<file path="src/rtl/mem_port_arbiter_pkg.sv">
// Shared encodings for the memory port arbiter: access widths, grant codes,
// default starvation limit and the alignment rule used by the optional checker.
package mem_port_arbiter_pkg;

  localparam logic [1:0] WIDTH_B = 2'b00;
  localparam logic [1:0] WIDTH_H = 2'b01;
  localparam logic [1:0] WIDTH_W = 2'b10;

  localparam int STARVE_LIMIT_DEF = 4;

  typedef enum logic [1:0] {
    GNT_NONE = 2'd0,
    GNT_IF   = 2'd1,
    GNT_D    = 2'd2
  } gnt_e;

  // Reserved width, half at odd address, or word not on a 4-byte boundary.
  function automatic logic misaligned(input logic [1:0] width, input logic [1:0] a);
    case (width)
      WIDTH_B: misaligned = 1'b0;
      WIDTH_H: misaligned = a[0];
      WIDTH_W: misaligned = (a != 2'b00);
      default: misaligned = 1'b1;
    endcase
  endfunction

endpackage

</file>
<file path="src/rtl/mem_arb_starve_ctr.sv">
// Saturating count of consecutive denied fetch cycles; at_limit forces a fetch win.
module mem_arb_starve_ctr #(
  parameter int LIMIT = 4,
  parameter int CW    = $clog2(LIMIT + 1)
) (
  input  logic clk,
  input  logic rst_n,
  input  logic inc_i,
  input  logic clr_i,
  output logic at_limit_o
);

  logic [CW-1:0] cnt_q, cnt_d;

  // Clear dominates; increment stops at LIMIT.
  always_comb begin
    cnt_d = cnt_q;
    if (clr_i)                          cnt_d = '0;
    else if (inc_i && cnt_q != CW'(LIMIT)) cnt_d = cnt_q + 1'b1;
  end

  // Counter register.
  always_ff @(posedge clk or negedge rst_n) begin
    if (!rst_n) cnt_q <= '0;
    else        cnt_q <= cnt_d;
  end

  assign at_limit_o = (cnt_q == CW'(LIMIT));

endmodule

</file>
<file path="src/rtl/mem_port_arbiter.sv">
// Shares one combinational-read memory port between instruction fetch and
// load/store. Data port has priority unless fetch has been starved for
// STARVE_LIMIT cycles. Responses are registered and pulse one cycle after grant.
// Optional alignment checker: define MEM_ARB_ALIGN_CHK_EN.
module mem_port_arbiter
  import mem_port_arbiter_pkg::*;
#(
  parameter int ADDR_W       = 32,
  parameter int STARVE_LIMIT = STARVE_LIMIT_DEF
) (
  input  logic              clk,
  input  logic              rst_n,
  input  logic              if_req_valid,
  output logic              if_req_ready,
  input  logic [ADDR_W-1:0] if_addr,
  output logic              if_rsp_valid,
  output logic [31:0]       if_rsp_data,
  input  logic              d_req_valid,
  output logic              d_req_ready,
  input  logic [ADDR_W-1:0] d_addr,
  input  logic              d_write,
  input  logic [1:0]        d_width,
  input  logic [31:0]       d_wdata,
  output logic              d_rsp_valid,
  output logic [31:0]       d_rsp_data,
  output logic              d_rsp_err,
  output logic [ADDR_W-1:0] mem_addr,
  output logic              mem_write,
  output logic [1:0]        mem_width,
  output logic [31:0]       mem_wdata,
  input  logic [31:0]       mem_rdata
);

  gnt_e  gnt;
  logic  at_limit;
  logic  d_bad, if_bad;
  logic        if_rsp_valid_q, d_rsp_valid_q, d_rsp_err_q;
  logic [31:0] if_rsp_data_q, d_rsp_data_q;

`ifdef MEM_ARB_ALIGN_CHK_EN
  assign d_bad  = misaligned(d_width, d_addr[1:0]);
  assign if_bad = (if_addr[1:0] != 2'b00);
`else
  assign d_bad  = 1'b0;
  assign if_bad = 1'b0;
`endif

  // Per-cycle grant: data first unless fetch has hit the starvation limit.
  always_comb begin
    gnt = GNT_NONE;
    if (d_req_valid && !(if_req_valid && at_limit)) gnt = GNT_D;
    else if (if_req_valid)                          gnt = GNT_IF;
  end

  assign if_req_ready = (gnt == GNT_IF);
  assign d_req_ready  = (gnt == GNT_D);

  // Memory side mux; idle looks like a fetch read so mem_write stays low.
  always_comb begin
    mem_addr  = if_addr;
    mem_width = WIDTH_W;
    mem_write = 1'b0;
    mem_wdata = d_wdata;
    if (gnt == GNT_D) begin
      mem_addr  = d_addr;
      mem_width = d_width;
      mem_write = d_write && !d_bad;
    end
  end

  mem_arb_starve_ctr #(.LIMIT(STARVE_LIMIT)) u_starve (
    .clk       (clk),
    .rst_n     (rst_n),
    .inc_i     (if_req_valid && (gnt != GNT_IF)),
    .clr_i     (!if_req_valid || (gnt == GNT_IF)),
    .at_limit_o(at_limit)
  );

  // Response registers: capture read data at end of the grant cycle.
  always_ff @(posedge clk or negedge rst_n) begin
    if (!rst_n) begin
      if_rsp_valid_q <= 1'b0;
      if_rsp_data_q  <= '0;
      d_rsp_valid_q  <= 1'b0;
      d_rsp_data_q   <= '0;
      d_rsp_err_q    <= 1'b0;
    end else begin
      if_rsp_valid_q <= (gnt == GNT_IF);
      d_rsp_valid_q  <= (gnt == GNT_D);
      d_rsp_err_q    <= (gnt == GNT_D) && d_bad;
      if (gnt == GNT_IF) if_rsp_data_q <= if_bad ? 32'h0 : mem_rdata;
      if (gnt == GNT_D)  d_rsp_data_q  <= d_bad  ? 32'h0 : mem_rdata;
    end
  end

  assign if_rsp_valid = if_rsp_valid_q;
  assign if_rsp_data  = if_rsp_data_q;
  assign d_rsp_valid  = d_rsp_valid_q;
  assign d_rsp_data   = d_rsp_data_q;
  assign d_rsp_err    = d_rsp_err_q;

endmodule

</file>
<file path="config.mk">
export PLATFORM = asap7
export DESIGN_NAME = mem_port_arbiter
export DESIGN_NICKNAME = d
export VERILOG_FILES = /design/src/rtl/mem_port_arbiter_pkg.sv /design/src/rtl/mem_arb_starve_ctr.sv /design/src/rtl/mem_port_arbiter.sv
export SDC_FILE = /design/constraint.sdc
export NUM_CORES = 1
export LEC_CHECK = 0
export BUFFER_PORTS_ARGS = -buffer_cell BUFx2_ASAP7_75t_R
export CORE_MARGIN = 1.2
export CORE_UTILIZATION = 30
export CORNER = BC
export CTS_BUF_LIST = BUFx8_ASAP7_75t_R
export DETAILED_ROUTE_END_ITERATION = 6
export GPL_TIMING_DRIVEN = 0
export PLACE_DENSITY_LB_ADDON = 0.15
export SYNTH_ARGS = -nofsm -noshare
export SYNTH_HDL_FRONTEND = slang
export SYNTH_SLANG_ARGS = --single-unit
</file>
<file path="constraint.sdc">
# times in ps, capacitances in fF
create_clock -name clk -period 175 [get_ports clk]
set_clock_uncertainty 10 [all_clocks]
set_input_delay 8.75 -clock clk [delete_from_list [all_inputs] [get_ports clk]]
set_output_delay 8.75 -clock clk [all_outputs]
set_load 5 [all_outputs]
</file>
==> summary.md, run 1 <==
| Metric | Value |
|---|---|
| Logic pwr share | slightly below 40% |
| Critical Path RT | ~160 ps |
| Worst R2R Start | u_starve.cnt_q[0]$_DFF_PN0_ |
| Fmax | between 4 and 5 GHz |
| Nets | between 900 and 1,000 |
| Most frequent cell after synthesis | AO21x1 |
| DP Cell Count | 802 |
| M3 WL post-DR | 686 um |
| Die area | between 200 and 250 um2 |
| Setup-failing EPs final | 90 |
| Slew @ Worst Pin | between 200 and 250 ps |
| Syn Area/Cell | 0.131 um2 |
| Wire length on M4 | ~250 um |
| Fin util | roughly 54% |
| Largest net degree at the start of global routing | 70 |
| Status | finished, violations left |
| Setup crit end kind | output port |
| Critical Path End | mem_addr[26] |
| Routability Congestion | between 0.5 and 0.6 |
| Post-DR wirelength/cell | approximately 1.8 um |
| DP Wirelength | around 1.2 mm |
| Int Pwr | around 1.2 mW |
| CP max-delay cell | DFFASRHQNx1 |
| M2 WL | 603 um |
| Crit path arrival time | about 210 ps |
| FF/Latch Area | ~26 um2 |
| Final WS setup | -55.4 ps |
| PortBufs | 237 |
| Critical path startpoint category | register |
| Cell accounting for the most synthesized area | DFFASRHQNx1 |
| DP Area | 75.7 um2 |
| Register area share after synthesis | 49.9% |
| Die X | 15.6 um |
| R2R depth | 9 |
| Initial Util | 30.7% |
| First-pass GRT wire length | about 2.6 mm |
| Fin area | roughly 92 um2 |
| CP startpoint | u_starve.cnt_q[0]$_DFF_PN0_ |
| Slowest Stage Delay on Critical Path | between 40 and 50 ps |
| Root Driver | BUFx8 |
| Routed vias/inst | approximately 5.4 |
| Max capacitance violation total | 0 |
| Footprint of the multi-input gates | approximately 20 um2 |
| GR Util M2 | between 10% and 20% |
| M3 GRT Util | 14.9% |
| Max VDD drop | 4.48 mV |
| GRT busiest layer | M2 |
| Fin crit period | ~230 ps |
| Antenna diodes | 0 |
| Clock Power Share | 28.9% |
| Syn-to-layout area delta | 76.3% |
| DRT antenna net count | 0 |
| GRT overflow | 0 |
| Die Span Y | 15.6 um |
| Final slew viol count | 0 |
| Most instantiated cells after synthesis | AO21x1, INVx1, DFFASRHQNx1 |
| Sw Ratio | about a third |
| Row Count | 48 |
| R2r endpoint | if_rsp_data[17]$_DFFE_PN0P_ |
| Clock transition at path regs | between 10 and 15 ps |
| DR pass1 iterations | 3 |
| Total CTS buffers | 9 |
| Crit Path Max Fanout | 10 |
| IO Pins | 271 |
| Longest Clk Path Bufs | 2 |
| Filler cells | approximately 900 |
| Syn Std Cell Area | 52.4 um2 |
| Failing checks | negative setup slack |
| Synth area leaders | DFFASRHQNx1, AO21x1, AND2x2, BUFx2, INVx1 |
| CTS Sinks | 69 |
| Critical path class | reg2out |
| PwrDens | slightly above 20,000 nW/um2 |
| Post-synthesis register bit count | 69 |
| Hold Crit Class | in2async |
| Final std cells w/o fill | 936 |
| Cells after synthesis | between 400 and 500 |
| Sw power | between 0.6 and 0.7 mW |
| Fraction of layout instances using a drive strength above 1 | around 66% |
| CP dominant cell by count | BUFx6f |
| Vias in the first global route | just over 5,000 |
| Sequential fraction of design power | between 30% and 40% |
| Yosys top cell area share | approximately 50% |
| Reg2reg setup slack | -39 ps |
| Ys Warns | 1 |
| Total track usage | between 8 and 9% |
| M4 GRT Util | 5.81% |
| RSZ-0062 raised after global routing | yes |
| Relative slew slack | 23.5% |
| CTS tree | done |
| DR iter-0 viols | 63 |
| Post-synthesis async set-or-reset flop share | between 90% and 100% |
| Number of library cell types mapped by synthesis | 23 |
| Synth Flop Type | DFFASRHQNx1 |
| Final Hold Vio Count | 0 |
| Routed WL | 1.66 mm |
| Tot Pwr | 1.88 mW |
| Leakage power | around 50 nW |
| DR vias | 5,076 |
| Fin crit share | 132% |
| Clk Latency, worst-skew pair | 40 ps |
| H-tree depth | 3 |
| # DRC | 0 |
| Core area | 171 um2 |
| CP cell instances | AND2x4 -> AO31x2 -> INVx3 -> BUFx6f -> BUFx12f -> AND2x2 -> AO21x2 -> BUFx6f |
-- worst min-delay path by stage --
stage,slack [ps],to,cells after the start
3_3_place_gp,12,u_starve.cnt_q[1]$_DFF_PN0_,2
5_1_grt,3,if_rsp_data[0]$_DFFE_PN0P_,6
3_5_place_dp,13,u_starve.cnt_q[1]$_DFF_PN0_,2
2_1_floorplan,-18,d_rsp_data[0]$_DFFE_PN0P_,0
4_1_cts,2,if_rsp_data[0]$_DFFE_PN0P_,6
6_report,4,d_rsp_data[0]$_DFFE_PN0P_,1
-- cells in the final DEF (no fill, tap or decap), drive strengths merged --
cell type	count
AO32	1
OR3	1
OR2	3
AO21	93
DFFASRHQN	69
NAND2	1
BUF	421
XNOR2	1
TIEHI	69
TIELO	1
AO31	1
NOR2	31
AND2	66
INV	75
OAI21	1
XOR2	1
AND3	2
OA21	3
-- cell families after synthesis --
kind of cell,after synthesis,synth area share (%)
AO/OA/AOI/OAI,99,17.5
XOR/XNOR,2,0.612
buffers and inverters,125,14.3
other,2,0.167
flip-flops,69,49.9
AND/OR/NAND/NOR,104,17.5
-- power groups by stage --
stage          clock [mW]  combinational [mW]  sequential (mW)
2_1_floorplan           0               0.412            0.584
3_3_place_gp            0               0.619            0.588
3_5_place_dp            0               0.621            0.589
4_1_cts             0.549               0.739            0.588
5_1_grt             0.570               0.775            0.592
6_report            0.543               0.745            0.589
-- state kept, by name, indices dropped and copies added, names as in the netlist --
signal / cells
d_rsp_valid: 1
u_starve.cnt_q: 3
d_rsp_data: 32
if_rsp_valid: 1
if_rsp_data: 32
-- through the flow --
step / TNS (ps) / hold WS [ps] / setup slack, ps
2_1_floorplan: -147 / -18.2 / -5.94
3_3_place_gp: -1341 / 12.3 / -29.8
3_5_place_dp: -1452 / 13.1 / -31.8
4_1_cts: -2383 / 2.46 / -55.4
5_1_grt: -3498 / 2.70 / -62.3
6_report: -3048 / 4.16 / -55.4
-- layer usage --
layer	share of wire (%)	vias to the layer above
M7	0	-
M6	0	0
M5	7.3	0
M4	15	122
M3	41	389
M2	36	2583
M1	-	1982
-- timing repair --
action                                  in CTS  in global routing
hold endpoints to repair                    67                  0
endpoints found under the setup margin      96                 97
setup buffers                               10                  4
pin swaps                                    2                  3
resized for setup                          127                 18
hold buffers                               101                  0
gates cloned                                 3                  2
-- critical path: cells and delay by family (launching register included) --
family	cells	cell delay, ps
AO/OA/AOI/OAI	2	38
buffers and inverters	4	53
flip-flops	1	45
AND/OR/NAND/NOR	2	30
-- final cells by class --
| type | count | share of cell area, % |
|---|---|---|
| sequential | 69 | 28.3 |
| clock inverter | 4 | 0.284 |
| buffer | 54 | 5.99 |
| clock buffer | 12 | 2.27 |
| inverter | 71 | 3.39 |
| multi-input combinational | 205 | 22.0 |
| timing repair buffer | 355 | 31.5 |
| tap | 96 | 3.03 |
| tie | 70 | 3.31 |
(Power assumes the default switching activity.)
==> run 2: changes to the inputs <==
Clock period 175 ps to 270 ps, I/O delays scaled along.
==> run 2 against run 1 <==
Compared with the run above: the run now ends clean; via count fell by 4.2%; critical path depth did not move; routed wire length fell by 3.2%; global-route usage fell by 0.23 points; non-clock buffer count fell by 22; flip-flop and latch count did not move; first-iteration DRC count rose by 6.3%; cell count fell by 2.4%; setup slack improved by 69 ps; highest routed layer unchanged.
==> summary.md, run 2 (synthesis gave the netlist of run 1 again) <==
| Metric | Value |
|---|---|
| GRT overflow | 0 (unchanged) |
| Critical path buffer and inverter count | 4 (unchanged) |
| Kind of cell adding the most delay to the critical path | buffers and inverters (unchanged) |
| Cts-stage hold buffer count | 96 (was 101) |
| Critical path class | reg2out (unchanged) |
| Syn-to-layout area delta | 61.7% (was 76.3%) |
| DR vias | 4,861 (was 5,076) |
| Initial Util | 30.7% (unchanged) |
| Reg2reg setup slack | 66 ps (was -39 ps) |
| Fin crit period | roughly 260 ps |
| Vias in the first global route | 5,011 (was 5,161) |
| Leakage power | 42.2 nW (was 50.0 nW) |
| Routed WL | 1.61 mm (was 1.66 mm) |
| DRT antenna net count | 0 (unchanged) |
| Wire length on M4 | 248 um (was 251 um) |
| Fin crit share | 95.0% |
| DR iter-0 viols | 67 (was 63) |
| Fraction of layout instances using a drive strength above 1 | 61.0% (was 66.2%) |
| Longest Clk Path Bufs | 2 (unchanged) |
| Relative slew slack | 22.5% (was 23.5%) |
| PwrDens | 13,700 nW/um2 (was 20,300 nW/um2) |
| Routed vias/inst | 5.32 (was 5.42) |
| Total CTS buffers | 9 (unchanged) |
| Pre-CTS setup slack | 56.6 ps (was -31.8 ps) |
| Worst hold slack | 1.62 ps (was 4.16 ps) |
| Sw power | 0.414 mW (was 0.652 mW) |
| Hold Crit Class | in2reg (was in2async) |
| Die X | 15.6 um (unchanged) |
| Clock transition at path regs | 12 ps (about the same) |
| PortBufs | 237 (unchanged) |
| Crit path arrival time | 233 ps (was 212 ps) |
| Routability Congestion | 0.577 (was 0.558) |
| RSZ-0062 raised after global routing | no (was yes) |
| Critical Path RT | 247 ps (was 156 ps) |
| Crit Path Max Fanout | 10 (unchanged) |
| Sequential fraction of design power | 32.3% (was 31.4%) |
| Clk Latency, worst-skew pair | 40 ps (about the same) |
| Largest net degree at the start of global routing | 70 (unchanged) |
| Setup bufs post-CTS | 0 (was 10) |
| Status | finished clean (was finished, violations left) |
| Fmax | approximately 3.9 GHz |
| Sw Ratio | 35.7% (was 34.7%) |
| M3 WL post-DR | 668 um (was 686 um) |
| Count of cells resized by post-cts repair | 0 (was 127) |
| Final slew viol count | 0 (unchanged) |
| Clock Power Share | 29.9% (was 28.9%) |
| H-tree depth | 3 (unchanged) |
| Post-DR wirelength/cell | 1.76 um (was 1.78 um) |
| Setup-failing EPs final | 0 (was 90) |
| Commonest non-fill, non-tap cell in the layout | BUFx2 (unchanged) |
| Max capacitance violation total | 0 (unchanged) |
| Nets | 948 (was 970) |
| Die area | 244 um2 (unchanged) |
| Setup crit end kind | output port (unchanged) |
| CTS tree | done (unchanged) |
| Setup TNS | 0 ps (was -3048 ps) |
| Max VDD drop | 3.57 mV (was 4.48 mV) |
| DR pass1 iterations | 3 (unchanged) |
| Final std cells w/o fill | 914 (was 936) |
| Int Pwr | 0.748 mW (was 1.23 mW) |
| Root Driver | BUFx8 (unchanged) |
| CTS Sinks | 69 (unchanged) |
| Final Hold Vio Count | 0 (unchanged) |
| Critical path startpoint category | register (unchanged) |
| Slew @ Worst Pin | 248 ps (was 245 ps) |
| CP max-delay cell | DFFASRHQNx1 (unchanged) |
| Core area | 171 um2 (unchanged) |
| Row Count | 48 (unchanged) |
| DP Wirelength | 1.25 mm (was 1.22 mm) |
| First-pass GRT wire length | 2.49 mm (was 2.56 mm) |
| Die Span Y | 15.6 um (unchanged) |
| # DRC | 0 (unchanged) |
| Total track usage | 8.06% (was 8.29%) |
| Slowest Stage Delay on Critical Path | 53 ps (was 45 ps) |
| IO Pins | 271 (unchanged) |
| CP cell instances | AND2x4 -> AO31x2 -> INVx2 -> BUFx6f -> BUFx6f -> AND2x2 -> AO21x2 -> BUFx2 (was AND2x4 -> AO31x2 -> INVx3 -> BUFx6f -> BUFx12f -> AND2x2 -> AO21x2 -> BUFx6f) |
| Antenna diodes | 0 (unchanged) |
| Logic pwr share | 37.8% (was 39.7%) |
| CP dominant cell by count | BUFx6f (unchanged) |
| Most frequent cells in the layout | BUFx2, AO21x1, INVx1 (was BUFx2, INVx1, DFFASRHQNx1, TIEHIx1, AND2x2) |
| DP Cell Count | 802 (unchanged) |
| M2 WL | 580 um (was 603 um) |
| Final WS setup | 13.6 ps (was -55.4 ps) |
| Filler cells | 965 (was 910) |
-- run 2: cell types whose count changed in the layout (fill, tap and decap cells not counted), moves of 3 or more --
cell,previous run,this run
AO21x2,32,20
AO21x1,61,73
BUFx12f,13,0
BUFx4f,3,0
BUFx2,350,379
BUFx3,16,2
BUFx6f,27,6
NOR2x2,24,0
NOR2x1,7,31
-- run 2: tightest hold or removal path: stages --
cell	delay (ps)
BUFx2	11
BUFx2	13
AND2x2	14
AO21x1	12
-- run 2: layer usage --
metal  GRT usage, %  part of all wire, %  up-vias
M7                0                    0        -
M6                0                    0        0
M5             3.69                  7.0        0
M4             6.11                   15      118
M3             14.4                   42      373
M2             15.8                   36     2432
M1                -                    -     1938
-- run 2: layout make-up --
cell class | instances | area (um2) | area share, %
Buffer | 54 | 4.40 | 5.19
Clock buffer | 11 | 1.92 | 2.27
Clock inverter | 5 | 0.408 | 0.481
Inverter | 71 | 3.12 | 3.68
Multi-Input combinational cell | 205 | 18.7 | 22.0
Sequential cell | 69 | 26.2 | 30.8
Tap cell | 96 | 2.80 | 3.30
Tie cell | 70 | 3.06 | 3.61
Timing Repair Buffer | 333 | 24.3 | 28.6
-- run 2: path summary, 6_finish.rpt --
path | start | end | depth (start not counted)
hold / removal | mem_rdata[4] | d_rsp_data[4]$_DFFE_PN0P_ | 4
min in group asynchronous | rst_n | if_rsp_data[0]$_DFFE_PN0P_ | 1
hold reg to reg | d_rsp_data[19]$_DFFE_PN0P_ | d_rsp_data[19]$_DFFE_PN0P_ | 2
setup / recovery | u_starve.cnt_q[0]$_DFF_PN0_ | mem_addr[17] | 8
setup reg to reg | u_starve.cnt_q[0]$_DFF_PN0_ | if_rsp_data[19]$_DFFE_PN0P_ | 7
max in group asynchronous | rst_n | if_rsp_data[14]$_DFFE_PN0P_ | 1
-- run 2: metrics by stage --
stage	util, %	total power, mW	area, um2
detailed placement	44.2	0.782	75.5
global placement	44.2	0.781	75.5
finish	49.7	1.16	84.8
global route	49.7	1.20	84.8
CTS	49.7	1.17	84.8
floorplan	-	0.644	55.4
-- run 2: power by group through the flow --
stage	clock network, mW	registers (mW)	logic [mW]
2_1_floorplan	0	0.378	0.265
3_3_place_gp	0	0.381	0.400
3_5_place_dp	0	0.382	0.401
4_1_cts	0.352	0.376	0.442
5_1_grt	0.366	0.378	0.459
6_report	0.348	0.375	0.439
==> run 3: changes to the inputs <==
Settings changed: RECOVER_POWER set to 100.
==> run 3 against run 2 <==
Compared with the run above: combinational power barely moved; flip-flop and latch count did not move; cell count did not move; non-clock buffer count did not move; critical path type unchanged; via count rose by 0.58%; maximum frequency barely moved; total power fell by 0.13%; utilization fell by 0.15 points; critical endpoint unchanged; largest cell class unchanged; global-route usage did not move; routed wire length rose by 0.19%.
==> summary.md, run 3 (synthesis gave the netlist of run 1 again) <==
| Metric | Value |
|---|---|
| Status | finished clean (unchanged) |
| Crit path arrival time | 233 ps (about the same) |
| DRT antenna net count | 0 (unchanged) |
| Hold Crit Class | in2async (was in2reg) |
| Leakage power | 41.8 nW (was 42.2 nW) |
| Fmax | 3.90 GHz (about the same) |
| Nets | 948 (unchanged) |
| Kind of cell adding the most delay to the critical path | buffers and inverters (unchanged) |
| CTS Sinks | 69 (unchanged) |
| Most frequent cells in the layout | BUFx2, AO21x1, INVx1 (unchanged) |
| # DRC | 0 (unchanged) |
| Slew @ Worst Pin | 248 ps (about the same) |
| DP Wirelength | 1.25 mm (unchanged) |
| Setup crit end kind | output port (unchanged) |
| R2r endpoint | if_rsp_data[10]$_DFFE_PN0P_ (was if_rsp_data[19]$_DFFE_PN0P_) |
| R2R depth | 7 (unchanged) |
| Die Span Y | 15.6 um (unchanged) |
| Row Count | 48 (unchanged) |
| Vias in the first global route | 5,011 (unchanged) |
| Relative slew slack | 22.4% (was 22.5%) |
| Fin crit period | 256 ps (about the same) |
| Largest net degree at the start of global routing | 70 (unchanged) |
| Syn-to-layout area delta | 61.3% (was 61.7%) |
| Critical path buffer and inverter count | 4 (unchanged) |
| PortBufs | 237 (unchanged) |
| PwrDens | 13,700 nW/um2 (about the same) |
| DR vias | 4,889 (was 4,861) |
| Critical path startpoint category | register (unchanged) |
| Setup bufs post-CTS | 0 (unchanged) |
| Total CTS buffers | 9 (unchanged) |
| CP dominant cell by count | BUFx6f (unchanged) |
| Fin crit share | 95.0% (about the same) |
| Setup-failing EPs final | 0 (unchanged) |
| Core area | 171 um2 (unchanged) |
| Max capacitance violation total | 0 (unchanged) |
| RSZ-0062 raised after global routing | no (unchanged) |
| Fraction of layout instances using a drive strength above 1 | 61.0% (unchanged) |
| DR pass1 iterations | 3 (unchanged) |
| IO Pins | 271 (unchanged) |
| Wire length on M4 | 247 um (was 248 um) |
| Clock transition at path regs | 14 ps (was 12 ps) |
| Worst R2R Start | u_starve.cnt_q[0]$_DFF_PN0_ (unchanged) |
| Routed WL | 1.61 mm (about the same) |
| DP Area | 75.5 um2 (unchanged) |
| GRT overflow | 0 (unchanged) |
| H-tree depth | 3 (unchanged) |
| Die X | 15.6 um (unchanged) |
| Fin area | 84.6 um2 (was 84.8 um2) |
| CP startpoint | u_starve.cnt_q[0]$_DFF_PN0_ (unchanged) |
| Antenna diodes | 0 (unchanged) |
| First-pass GRT wire length | 2.49 mm (unchanged) |
| Commonest non-fill, non-tap cell in the layout | BUFx2 (unchanged) |
| Critical Path RT | 247 ps (about the same) |
| DR iter-0 viols | 76 (was 67) |
| CP cell instances | AND2x4 -> AO31x2 -> INVx2 -> BUFx6f -> BUFx6f -> AND2x2 -> AO21x2 -> BUFx2 (unchanged) |
| Routability Congestion | 0.577 (unchanged) |
| Max VDD drop | 3.56 mV (was 3.57 mV) |
| Post-DR wirelength/cell | 1.76 um (about the same) |
| Setup TNS | 0 ps (unchanged) |
| M3 WL post-DR | 667 um (was 668 um) |
| Clk Latency, worst-skew pair | 40 ps (about the same) |
| Worst hold slack | 0.345 ps (was 1.62 ps) |
| Final Hold Vio Count | 0 (unchanged) |
| Critical path class | reg2out (unchanged) |
| Final slew viol count | 0 (unchanged) |
| Total track usage | 8.06% (unchanged) |
| Die area | 244 um2 (unchanged) |
| Reg2reg setup slack | 43 ps (was 66 ps) |
| Routed vias/inst | 5.35 (was 5.32) |
| CTS tree | done (unchanged) |
| M2 WL | 584 um (was 580 um) |
| Longest Clk Path Bufs | 2 (unchanged) |
| Initial Util | 30.7% (unchanged) |
| Slowest Stage Delay on Critical Path | 53 ps (about the same) |
| Crit Path Max Fanout | 10 (unchanged) |
| Root Driver | BUFx8 (unchanged) |
| CP max-delay cell | DFFASRHQNx1 (unchanged) |
==> run 3: cell type report <==
| type | instances | area, um2 |
|---|---|---|
| Sequential cell | 69 | 26.2 |
| Fill cell | 967 | 86.2 |
| Clock buffer | 11 | 1.92 |
| Tap cell | 96 | 2.80 |
| Timing Repair Buffer | 333 | 24.3 |
| Multi-Input combinational cell | 205 | 18.7 |
| Tie cell | 70 | 3.06 |
| Clock inverter | 5 | 0.408 |
| Inverter | 71 | 3.12 |
| Buffer | 54 | 4.16 |
==> run 3: worst max-delay path by stage <==
stage / end / slack (ps) / depth (start not counted)
after floorplan: mem_addr[10] / 83 / 7
after global placement: mem_addr[17] / 58 / 8
after detailed placement: mem_addr[17] / 57 / 8
after CTS: mem_addr[17] / 11 / 8
after global routing: mem_addr[24] / 5 / 8
final: mem_addr[17] / 14 / 8
==> run 3: metrics by stage <==
stage | util, % | total power [mW] | setup WS [ps] | std cells
2_1_floorplan | - | 0.644 | 82.6 | 469
3_3_place_gp | 44.2 | 0.781 | 58.2 | 802
3_5_place_dp | 44.2 | 0.782 | 56.6 | 802
4_1_cts | 49.7 | 1.17 | 11.2 | 914
5_1_grt | 49.5 | 1.20 | 5.27 | 914
6_report | 49.5 | 1.16 | 13.6 | 914
==> run 3: worst register-to-register path, stage by stage (launching register included) <==
cell and delay [ps]:
DFFASRHQNx1 53, AND2x4 22, AO32x1 25, BUFx2 26, BUFx2 36, NOR2x1 17, AO21x1 13, BUFx2 13
==> run 3: power breakdown <==
group          total [mW]  leakage, nW  internal [mW]  switching, mW
logic               0.437         31.9          0.201          0.237
clock network       0.348         1.97          0.194          0.154
registers           0.375         7.94          0.352         0.0236
==> run 3: metal layers <==
layer / share of wire, % / vias to the layer above / track usage (%)
M1: - / 1938 / -
M2: 36 / 2461 / 15.8
M3: 41 / 370 / 14.4
M4: 15 / 120 / 6.11
M5: 6.9 / 0 / 3.69
M6: 0 / 0 / 0
M7: 0 / - / 0
==> run 3: what timing repair did <==
| item | in CTS | in global routing |
|---|---|---|
| resized for setup | 0 | 0 |
| hold endpoints to repair | 67 | 0 |
| hold buffers | 96 | 0 |
